File: config.mk
export PLATFORM = ihp-sg13g2
export DESIGN_NAME = imm_decode_ctrl
export DESIGN_NICKNAME = d
export VERILOG_FILES = /design/src/rtl/imm_decode_ctrl.sv
export SDC_FILE = /design/constraint.sdc
export NUM_CORES = 1
export LEC_CHECK = 0
export BUFFER_PORTS_ARGS = -buffer_cell sg13g2_buf_2
export CAP_MARGIN = 20
export CORE_ASPECT_RATIO = 0.9
export CORE_MARGIN = 25
export CORE_UTILIZATION = 49
export DETAILED_ROUTE_END_ITERATION = 10
export GPL_TIMING_DRIVEN = 0
export PLACE_DENSITY = 0.82
export RECOVER_POWER = 50
export SYNTH_ARGS = -nofsm -noshare
export SYNTH_HDL_FRONTEND = slang
export SYNTH_SLANG_ARGS = --single-unit
File: constraint.sdc
create_clock -name clk -period 1.8 [get_ports clk]
set_clock_uncertainty 0.1 [all_clocks]
set_input_delay 0.18 -clock clk [delete_from_list [all_inputs] [get_ports clk]]
set_output_delay 0.18 -clock clk [all_outputs]
set_load 0.01 [all_outputs]
File: src/rtl/imm_decode_ctrl.sv
// imm_decode_ctrl: decode-stage sequencer for the shared immediate generator.
// Accepts RISC-V instruction words, classifies the opcode into the generator's
// type select, drives the generator for one cycle, captures the immediate and
// presents instruction, immediate and decode flags downstream.
// Also keeps a saturating count of accepted illegal instructions.
module imm_decode_ctrl #(
  parameter int CNT_W = 16
) (
  input  logic             clk,
  input  logic             rst,
  input  logic             flush,
  input  logic             in_valid,
  output logic             in_ready,
  input  logic [31:0]      in_ins,
  output logic [31:0]      gen_ins,
  output logic [2:0]       gen_sel,
  input  logic [31:0]      gen_imm,
  output logic             out_valid,
  input  logic             out_ready,
  output logic [31:0]      out_ins,
  output logic [31:0]      out_imm,
  output logic [2:0]       out_sel,
  output logic             out_has_imm,
  output logic             out_illegal,
  output logic [CNT_W-1:0] illegal_cnt
);

  typedef enum logic [1:0] {
    IDLE = 2'd0,
    GEN  = 2'd1,
    OUT  = 2'd2
  } state_e;

  localparam logic [2:0] SEL_I = 3'b000;
  localparam logic [2:0] SEL_S = 3'b001;
  localparam logic [2:0] SEL_B = 3'b010;
  localparam logic [2:0] SEL_U = 3'b011;
  localparam logic [2:0] SEL_J = 3'b100;

  localparam logic [CNT_W-1:0] CNT_MAX = '1;

  state_e           state_q, state_d;
  logic [31:0]      ins_q, ins_d;
  logic [2:0]       sel_q, sel_d;
  logic             has_imm_q, has_imm_d;
  logic             illegal_q, illegal_d;
  logic [31:0]      imm_q, imm_d;
  logic [CNT_W-1:0] cnt_q, cnt_d;

  logic [2:0]       dec_sel;
  logic             dec_has_imm;
  logic             dec_illegal;
  logic             accept;

  // Opcode classification of the incoming word.
  // NOTE: every signal assigned in a combinational block gets a default first,
  // so no path leaves it unassigned and no latch is inferred.
  always_comb begin
    dec_sel     = SEL_I;
    dec_has_imm = 1'b0;
    dec_illegal = 1'b0;
    // Every listed opcode ends in 2'b11, so a word with ins[1:0]!=11 falls
    // into the default branch and is flagged illegal.
    case (in_ins[6:0])
      7'b0010011, 7'b0000011, 7'b1100111, 7'b1110011: begin
        dec_sel     = SEL_I;
        dec_has_imm = 1'b1;
      end
      7'b0100011: begin
        dec_sel     = SEL_S;
        dec_has_imm = 1'b1;
      end
      7'b1100011: begin
        dec_sel     = SEL_B;
        dec_has_imm = 1'b1;
      end
      7'b0110111, 7'b0010111: begin
        dec_sel     = SEL_U;
        dec_has_imm = 1'b1;
      end
      7'b1101111: begin
        dec_sel     = SEL_J;
        dec_has_imm = 1'b1;
      end
      7'b0110011: begin
        dec_sel     = SEL_I;
        dec_has_imm = 1'b0;
      end
      default: begin
        dec_sel     = SEL_I;
        dec_has_imm = 1'b0;
        dec_illegal = 1'b1;
      end
    endcase
  end

  // Handshake outputs and register views; in_ready is purely combinational.
  always_comb begin
    in_ready    = !rst && !flush &&
                  ((state_q == IDLE) || ((state_q == OUT) && out_ready));
    out_valid   = (state_q == OUT);
    gen_ins     = ins_q;
    gen_sel     = sel_q;
    out_ins     = ins_q;
    out_imm     = imm_q;
    out_sel     = sel_q;
    out_has_imm = has_imm_q;
    out_illegal = illegal_q;
    illegal_cnt = cnt_q;
  end

  assign accept = in_valid && in_ready;

  // Next-state logic; flush overrides every handshake.
  always_comb begin
    state_d = state_q;
    case (state_q)
      IDLE:    if (accept) state_d = GEN;
      GEN:     state_d = OUT;
      OUT:     if (out_ready) state_d = accept ? GEN : IDLE;
      default: state_d = IDLE;
    endcase
    if (flush) state_d = IDLE;
  end

  // Datapath next values: latch decode on accept, capture immediate in GEN.
  always_comb begin
    ins_d     = ins_q;
    sel_d     = sel_q;
    has_imm_d = has_imm_q;
    illegal_d = illegal_q;
    imm_d     = imm_q;
    cnt_d     = cnt_q;
    if (accept) begin
      ins_d     = in_ins;
      sel_d     = dec_sel;
      has_imm_d = dec_has_imm;
      illegal_d = dec_illegal;
      if (dec_illegal && (cnt_q != CNT_MAX)) cnt_d = cnt_q + 1'b1;
    end
    if (state_q == GEN) imm_d = has_imm_q ? gen_imm : 32'h0;
  end

  // State and datapath registers with synchronous active-high reset.
  // NOTE: sequential state uses non-blocking assignments so every flop samples
  // the pre-edge values regardless of statement order.
  always_ff @(posedge clk) begin
    if (rst) begin
      state_q   <= IDLE;
      ins_q     <= 32'h0;
      sel_q     <= SEL_I;
      has_imm_q <= 1'b0;
      illegal_q <= 1'b0;
      imm_q     <= 32'h0;
      cnt_q     <= '0;
    end else begin
      state_q   <= state_d;
      ins_q     <= ins_d;
      sel_q     <= sel_d;
      has_imm_q <= has_imm_d;
      illegal_q <= illegal_d;
      imm_q     <= imm_d;
      cnt_q     <= cnt_d;
    end
  end

endmodule

==> results of run 1 <==
-- per-layer routing --
metal | share of wire | up-vias | global-route usage | wire length, um
Metal1 | - | 2300 | - | -
Metal2 | 0.55 | 2185 | 0.292 | 13000
Metal4 | 0.051 | 0 | 0.00322 | 1210
Metal5 | 0 | - | 0 | 0
Metal3 | 0.40 | 177 | 0.143 | 9350
-- area by class of cell --
cell class	count	area [sq um]
repair buffers	285	2830
flip-flops and latches	87	4260
inverters	12	70.8
clock buffers	17	392
multi-input cells	299	2670
plain buffers	67	512
clock inverters	9	49.0
fillers	654	3330
tie cells	87	631
-- through the flow --
step	cells	utilization
2_1_floorplan	552	-
4_1_cts	862	0.786
5_1_grt	863	0.774
6_report	863	0.774
3_3_place_gp	742	0.669
3_5_place_dp	770	0.683
-- worst max-delay path, stage by stage --
cell and delay, ps:
dlygate4sd3_1 370, buf_2 90, and2_1 80, buf_1 130
nand4_1 280, and4_2 200, buf_8 80, buf_2 110
and2_1 100, a221oi_1 150
-- logic make-up after synthesis --
group,Yosys count,share of synthesized area
and+or+nand+nor,210,0.234
DFF,87,0.566
AOI/OAI and AO/OA,79,0.0967
buffers and inverters,79,0.0774
muxes,10,0.0241
other,1,0.000965
-- cell usage after synthesis, types with 2 or more instances --
master / instances
dfrbpq_1: 87
a21oi_1: 71
o21ai_1: 6
nor2b_1: 10
inv_1: 11
and2_1: 4
nor2_1: 20
nor3_2: 2
nand4_1: 13
and4_1: 2
nand3_1: 40
nand2_1: 101
nor4_1: 2
a221oi_1: 2
nand2b_1: 3
mux2_1: 10
nor3_1: 5
nand3b_1: 3
or2_1: 2
buf_1: 64
-- state kept, by name, summed over array words and instances (netlist names) --
signal and flops:
gen_ins 32, state_q 2, out_illegal 1, illegal_cnt 16
out_imm 32, out_has_imm 1, gen_sel 3
-- timing repair --
item	4_1_cts	5_1_grt
endpoints found under the setup margin	1	14
setup buffers	0	1
gates cloned	0	0
hold buffers	66	0
hold endpoints to repair	65	0
resized for setup	1	2
pin swaps	0	2
-- how the worst min path moves through the flow --
stage | slack, ps | from | depth (start not counted) | to
after global routing | 70 | rst | 4 | illegal_cnt[5]
after floorplan | 190 | in_ins[0] | 2 | gen_ins[0]
final | 80 | rst | 4 | illegal_cnt[5]
after detailed placement | 190 | out_imm[21] | 2 | out_imm[21]
after CTS | 70 | rst | 4 | illegal_cnt[5]
after global placement | 180 | out_imm[0] | 2 | out_imm[0]
-- power breakdown --
group | switching (W) | total (W) | internal [W]
Combinational | 0.000174 | 0.000352 | 0.000178
Sequential | 0.0000157 | 0.00267 | 0.00265
Clock | 0.000515 | 0.00120 | 0.000685
==> flow_metrics.py, run 1 <==
metrics = {
    "setup_path": {
        "crit_end": "illegal_cnt[13]",
        "r2r_start": "state_q[1]",
        "reg2regPathDepth": 10,
        "rr_endpoint": "illegal_cnt[10]",
        "endpoint_kind": "flop",
        "crit_arrival_ps": 1780,
        "setup.worst_path.class": "in2reg",
        "startpoint_type": "input port",
        "crit_start": "in_ins[1]",
        "worstPathMaxFanout": 8,
        "worstPathRequired_ps": 1890,
        "r2r_slack_ps": 140,
    },
    "cells_and_area": {
        "final_common_cell": "buf_1",
        "area_delta_synth_final_pct": 51.8,
        "final_area_sq_mm": 0.0114,
        "mostFrequentLayoutCells": "buf_1, nand2_1, buf_2, dfrbpq_1, tiehi",
        "diodes": 0,
        "final_net_count": 925,
        "layout-drive-gt1-share": 0.133,
    },
    "cts": {
        "cts_inserted_buffers": 17,
        "cts_tree": "built",
        "cts.clk_slew.worst_paths_ps": 40,
        "h-tree-depth": 4,
        "clock_sinks": 87,
        "clock_latency_ps": 330,
        "root_buffer": "buf_4",
        "cts.path.max_buffers": 2,
    },
    "place": {
        "place.gp.congestion": 0.589,
        "place_ws_ps": -176,
        "io_buffers": 190,
        "place_hpwl_um": 17300,
        "postPlaceCellArea_sq_mm": 0.0101,
    },
    "min_path": {
        "holdCritPathClass": "in2reg",
    },
    "logic_synthesis": {
        "yosysTopAreaCellShare": 0.566,
        "synth.cell_area_sq_mm": 0.00752,
        "synth_cell_type_count": 28,
        "ys_seq_area_frac": 0.566,
        "syn_inst": 466,
        "yosys.area.top_type": "dfrbpq_1",
        "ys_top_cells_by_area": "dfrbpq_1, nand2_1, a21oi_1, buf_1, nand3_1",
        "avgSynthCellArea_sq_um": 16.1,
        "ys_warn_count": 1,
        "ys_seq_elements": 87,
        "dominantRegCellSynth": "dfrbpq_1",
    },
    "timing": {
        "min_period_ps": 1690,
        "finalHoldViolCount": 0,
        "setup_tns_ps": 0,
        "rsz0062_at_grt": "false",
        "setup_slack_ps": 109,
        "drv_fanout": 1,
        "setup_viol": 0,
        "finalCritPeriodShare": 0.939,
        "holdWs_ps": 76.9,
        "max_slew_margin": 0.876,
        "drv_slew": 0,
        "tightest_slew_ps": 310,
        "max_freq_mhz": 591,
    },
    "die": {
        "row_count": 30,
        "start_util": 0.510,
        "die_area_sq_mm": 0.0303,
        "coreArea_sq_mm": 0.0148,
        "die_height_um": 168,
        "die_w_um": 181,
        "tap_cells": 0,
        "io_pins": 191,
    },
    "run_status": {
        "violations": "fanout limit",
        "status": "complete, but fails checks",
    },
    "detailed_routing": {
        "drtPass1Iterations": 5,
        "avgViaCountPerCell": 5.40,
        "vias": 4662,
        "ant_nets": 0,
        "routedWlPerCell_um": 27.3,
        "drc": 0,
        "drt_iter0_drc": 264,
        "totalWireLength_um": 23500,
    },
    "pwr": {
        "max-vdd-ir-drop_mv": 6.46,
        "report.power.total_w": 0.00422,
        "p_per_area_mw_per_mm2": 370,
        "p_leak_nw": 284,
    },
    "grt": {
        "antenna_found_initial": 0,
        "grt_overflow": 0,
        "grt_usage": 0.105,
        "grt_pass1_wl_um": 35600,
        "grt_max_degree": 17,
        "grt_pass1_vias": 4569,
    },
    "flow_run": {
        "cap_violations": 0,
    },
}
No activity file was read; power rests on OpenSTA's default activity.
==> run 2, diff against run 1 <==
--- a/config.mk
+++ b/config.mk
@@ -8,7 +8,7 @@
 export BUFFER_PORTS_ARGS = -buffer_cell sg13g2_buf_2
 export CAP_MARGIN = 20
 export CORE_ASPECT_RATIO = 0.9
-export CORE_MARGIN = 25
+export CORE_MARGIN = 22
 export CORE_UTILIZATION = 49
 export DETAILED_ROUTE_END_ITERATION = 10
 export GPL_TIMING_DRIVEN = 0
==> run 2 against run 1 <==
  * The flow still finishes with violations (fanout limit)
  * Combinational power about the same
  * Non-clock buffer count decreased by 1
  * Total power about the same
  * Cell count decreased by 0.12%
==> flow_metrics.py, run 2 (synthesis gave the netlist of run 1 again) <==
metrics = {
    "grt": {
        "grt_usage": 0.110,
        "grt_pass1_vias": 4635,
        "antenna_found_initial": 0,
        "grt_pass1_wl_um": 34200,
        "grt_overflow": 0,
        "grt_max_degree": 17,
    },
    "pwr": {
        "p_per_area_mw_per_mm2": 370,
        "report.power.total_w": 0.00423,
        "p_leak_nw": 285,
        "max-vdd-ir-drop_mv": 5.39,
    },
    "cts": {
        "cts_tree": "built",
        "clock_latency_ps": 340,
        "h-tree-depth": 4,
        "root_buffer": "buf_4",
        "post_cts.repair.setup_buffers": 0,
        "cts_inserted_buffers": 17,
        "cts.clk_slew.worst_paths_ps": 40,
        "clock_sinks": 87,
        "cts.path.max_buffers": 2,
    },
    "timing": {
        "drv_fanout": 1,
        "max_slew_margin": 0.882,
        "setup_viol": 0,
        "max_freq_mhz": 583,
        "finalCritPeriodShare": 0.953,
        "setup_tns_ps": 0,
        "min_period_ps": 1720,
        "drv_slew": 0,
        "finalHoldViolCount": 0,
        "rsz0062_at_grt": "false",
        "tightest_slew_ps": 296,
    },
    "die": {
        "row_count": 30,
        "start_util": 0.510,
        "tap_cells": 0,
        "coreArea_sq_mm": 0.0148,
        "io_pins": 191,
        "die_area_sq_mm": 0.0282,
        "die_w_um": 175,
        "die_height_um": 162,
    },
    "setup_path": {
        "worstPathRequired_ps": 1890,
        "r2r_slack_ps": 80,
        "crit_arrival_ps": 1810,
        "setup.worst_path.class": "reg2reg",
        "worstPathMaxFanout": 8,
        "endpoint_kind": "flop",
        "startpoint_type": "flop",
        "r2r_start": "state_q[1]",
        "reg2regPathDepth": 11,
        "rr_endpoint": "illegal_cnt[13]",
    },
    "min_path": {
        "min_to": "gen_ins[0]",
        "hp-start": "in_valid",
        "min_path_cells": 5,
        "holdCritPathClass": "in2reg",
    },
    "detailed_routing": {
        "drt_iter0_drc": 345,
        "wl_metal3_um": 9410,
        "totalWireLength_um": 22900,
        "routedWlPerCell_um": 26.5,
        "ant_nets": 0,
        "wl_metal4_um": 877,
        "drc": 0,
        "drtPass1Iterations": 4,
        "wirelength_metal2_um": 12600,
        "vias": 4591,
        "avgViaCountPerCell": 5.33,
    },
    "place": {
        "place_hpwl_um": 16500,
        "place.gp.congestion": 0.615,
        "io_buffers": 190,
    },
    "cells_and_area": {
        "fill_cells": 660,
        "final_net_count": 924,
        "diodes": 0,
        "layout-drive-gt1-share": 0.132,
        "area_delta_synth_final_pct": 51.7,
        "mostFrequentLayoutCells": "buf_1, nand2_1, buf_2, dfrbpq_1, tiehi",
        "final_common_cell": "buf_1",
    },
    "flow_run": {
        "cap_violations": 0,
    },
    "run_status": {
        "status": "complete, but fails checks",
        "violations": "fanout limit",
    },
}
[run 2: how the worst max path moves through the flow]
stage                      endpoint  startpoint  slack (ps)  depth (start not counted)
detailed placement  illegal_cnt[13]         rst        -140                         12
finish              illegal_cnt[13]  state_q[1]          80                         11
global route        illegal_cnt[13]   in_ins[1]         0.7                         10
floorplan            illegal_cnt[5]         rst         390                          9
global placement     illegal_cnt[5]         rst         180                         10
CTS                 illegal_cnt[13]  state_q[1]          30                         11
[run 2: repair_timing]
item / in CTS / in global routing
endpoints found under the hold margin: 65 / 0
endpoints found under the setup margin: 1 / 4
hold buffers: 66 / 0
pin swaps: 0 / 1
gates resized for setup: 1 / 1
[run 2: layer usage]
layer / vias to the layer above / GRT usage / share of wire
Metal4: 0 / 0.00389 / 0.038
Metal3: 118 / 0.157 / 0.41
Metal1: 2302 / - / -
Metal5: - / 0 / 0
Metal2: 2171 / 0.296 / 0.55
[run 2: layout make-up]
class,instances,area [sq um],share of cell area
Multi-Input combinational cell,299,2670,0.234
Buffer,67,512,0.0448
Tie cell,87,631,0.0553
Sequential cell,87,4260,0.373
Clock inverter,9,49.0,0.00429
Clock buffer,17,392,0.0343
Timing Repair Buffer,284,2820,0.247
Inverter,12,70.8,0.00620
[run 2: worst max-delay path, cell delays in order (launching register included)]
cell and delay (ps):
dfrbpq_1 190, nor2b_1 80, nor3_2 80, nand2_1 80, buf_4 90, buf_2 130
inv_4 40, and4_2 240, buf_8 100, buf_2 120, nand4_1 140, a221oi_1 180
[run 2: per-stage QoR]
step | cells | worst slack, ps | instance area (sq um) | util | hold WS, ps
floorplan | 552 | 391 | 8150 | - | 186
global placement | 742 | 181 | 9870 | 0.669 | 181
detailed placement | 770 | -136 | 10100 | 0.683 | 185
CTS | 862 | 26.7 | 11600 | 0.786 | 53.6
global route | 862 | 0.660 | 11400 | 0.774 | 55.7
finish | 862 | 84.8 | 11400 | 0.774 | 61.0
[run 2: report_power, final]
group | internal (W) | total (W) | switching (W)
clock network | 0.000686 | 0.00121 | 0.000522
registers | 0.00265 | 0.00267 | 0.0000155
logic | 0.000177 | 0.000349 | 0.000172
total | 0.00352 | 0.00423 | 0.000709
==> run 3, diff against run 2 <==
--- a/config.mk
+++ b/config.mk
@@ -14,6 +14,7 @@
 export GPL_TIMING_DRIVEN = 0
 export PLACE_DENSITY = 0.82
 export RECOVER_POWER = 50
+export REMOVE_ABC_BUFFERS = 1
 export SYNTH_ARGS = -nofsm -noshare
 export SYNTH_HDL_FRONTEND = slang
 export SYNTH_SLANG_ARGS = --single-unit
==> run 3 against run 2 <==
  * The run still ends with fanout limit unresolved
  * Register-to-register slack got worse by 20 ps
  * Global-route usage shrank 0.15 points
  * Highest routed layer is now Metal5
  * Total power barely moved
  * Combinational power about the same
==> flow_metrics.py, run 3 (synthesis gave the netlist of run 1 again) <==
metrics = {
    "cells_and_area": {
        "final_area_sq_mm": 0.0113,
        "final_util": 0.765,
        "layout-drive-gt1-share": 0.143,
        "final_common_cell": "buf_1",
        "area_delta_synth_final_pct": 50.0,
        "final_net_count": 890,
        "diodes": 0,
        "mostFrequentLayoutCells": "buf_1, nand2_1, buf_2, tiehi, dfrbpq_1",
    },
    "detailed_routing": {
        "drt_iter0_drc": 283,
        "totalWireLength_um": 23100,
        "drtPass1Iterations": 5,
        "ant_nets": 0,
        "routedWlPerCell_um": 27.8,
        "vias": 4616,
        "drc": 0,
        "avgViaCountPerCell": 5.57,
    },
    "grt": {
        "grt_usage": 0.108,
        "grt_pass1_vias": 4465,
        "antenna_found_initial": 0,
        "grt_max_degree": 17,
        "grt_pass1_wl_um": 33700,
        "grt_overflow": 0,
    },
    "setup_path": {
        "crit_arrival_ps": 1850,
        "crit_top_cell": "buf_8",
        "endpoint_kind": "flop",
        "slowest_delay_ps": 210,
        "setup.worst_path.class": "in2reg",
        "startpoint_type": "input port",
        "r2r_slack_ps": 70,
        "worstPathMaxFanout": 8,
        "slowest_stage": "and4_2",
        "crit_chain": "buf_2 -> buf_2 -> or2_1 -> nor3_2 -> nand2_2 -> buf_8 -> inv_8 -> buf_16 -> buf_8 -> buf_8 -> and4_2 -> buf_8 -> and4_1 -> mux2_1",
        "worstPathRequired_ps": 1920,
    },
    "timing": {
        "tightest_slew_ps": 333,
        "max_slew_margin": 0.867,
        "drv_slew": 0,
        "finalCritPeriodShare": 0.962,
        "setup_slack_ps": 68.0,
        "min_period_ps": 1730,
        "setup_viol": 0,
        "drv_fanout": 1,
        "finalHoldViolCount": 0,
        "max_freq_mhz": 577,
    },
    "pwr": {
        "p_leak_nw": 295,
        "max-vdd-ir-drop_mv": 5.74,
        "p_per_area_mw_per_mm2": 374,
    },
    "die": {
        "die_area_sq_mm": 0.0282,
        "io_pins": 191,
        "die_w_um": 175,
        "die_height_um": 162,
        "tap_cells": 0,
        "start_util": 0.510,
        "row_count": 30,
        "coreArea_sq_mm": 0.0148,
    },
    "cts": {
        "clock_latency_ps": 340,
        "clock_sinks": 87,
        "root_buffer": "buf_4",
        "cts.clk_slew.worst_paths_ps": 40,
        "cts.path.max_buffers": 2,
        "h-tree-depth": 4,
        "cts_tree": "built",
        "cts_inserted_buffers": 17,
    },
    "place": {
        "place_ws_ps": -1420,
        "io_buffers": 190,
        "place_hpwl_um": 16200,
        "place.gp.congestion": 0.600,
        "postPlaceCellArea_sq_mm": 0.00969,
    },
    "run_status": {
        "violations": "fanout limit",
        "status": "complete, but fails checks",
    },
    "min_path": {
        "holdCritPathClass": "in2reg",
    },
    "flow_run": {
        "cap_violations": 0,
    },
}
run 3: worst paths after layout:
kind         cells past startpoint               to         from
min reg2reg                      2      out_imm[16]  out_imm[16]
max reg2reg                     12  illegal_cnt[12]   state_q[1]
min                              3       gen_ins[3]          rst
max                             14  illegal_cnt[12]          rst
run 3: critical path: cells and delay by family:
family | cells | cell delay (ps)
multiplexers | 1 | 170
AND/OR/NAND/NOR | 5 | 760
buffers and inverters | 8 | 730
run 3: cell type report:
cell class	instances	area [sq um]
clock buffer	17	392
clock inverter	9	49.0
fill	648	3460
inverter	12	78.0
multi-input combinational	299	2680
sequential	87	4260
tie	87	631
timing repair buffer	317	3190
run 3: timing repair:
item                                    in CTS  in global routing
setup buffers                               18                  3
hold endpoints to repair                    65                  0
pin swaps                                    5                  2
hold buffers                                67                  0
resized for setup                           16                  6
endpoints found under the setup margin      37                 11
gates cloned                                 0                  0
run 3: where the power goes:
part           internal, W  switching (W)
Clock             0.000686       0.000514
Sequential         0.00265      0.0000157
Combinational     0.000179       0.000173
Total              0.00352       0.000703
run 3: through the flow:
stage | cells | setup TNS [ps] | hold WS [ps] | total power, W
6_report | 828 | 0 | 92.4 | 0.00422
5_1_grt | 828 | -6.42 | 90.3 | 0.00433
4_1_cts | 827 | 0 | 80.9 | 0.00423
2_1_floorplan | 485 | -5100 | 133 | 0.00278
3_3_place_gp | 675 | -62700 | 182 | 0.00291
3_5_place_dp | 721 | -36730 | 186 | 0.00293
run 3: layer usage:
metal / vias to the layer above / wire length, um / GRT usage
Metal5: - / 22 / 0
Metal4: 4 / 1060 / 0.00680
Metal3: 167 / 8400 / 0.138
Metal2: 2219 / 13600 / 0.312
Metal1: 2226 / - / -
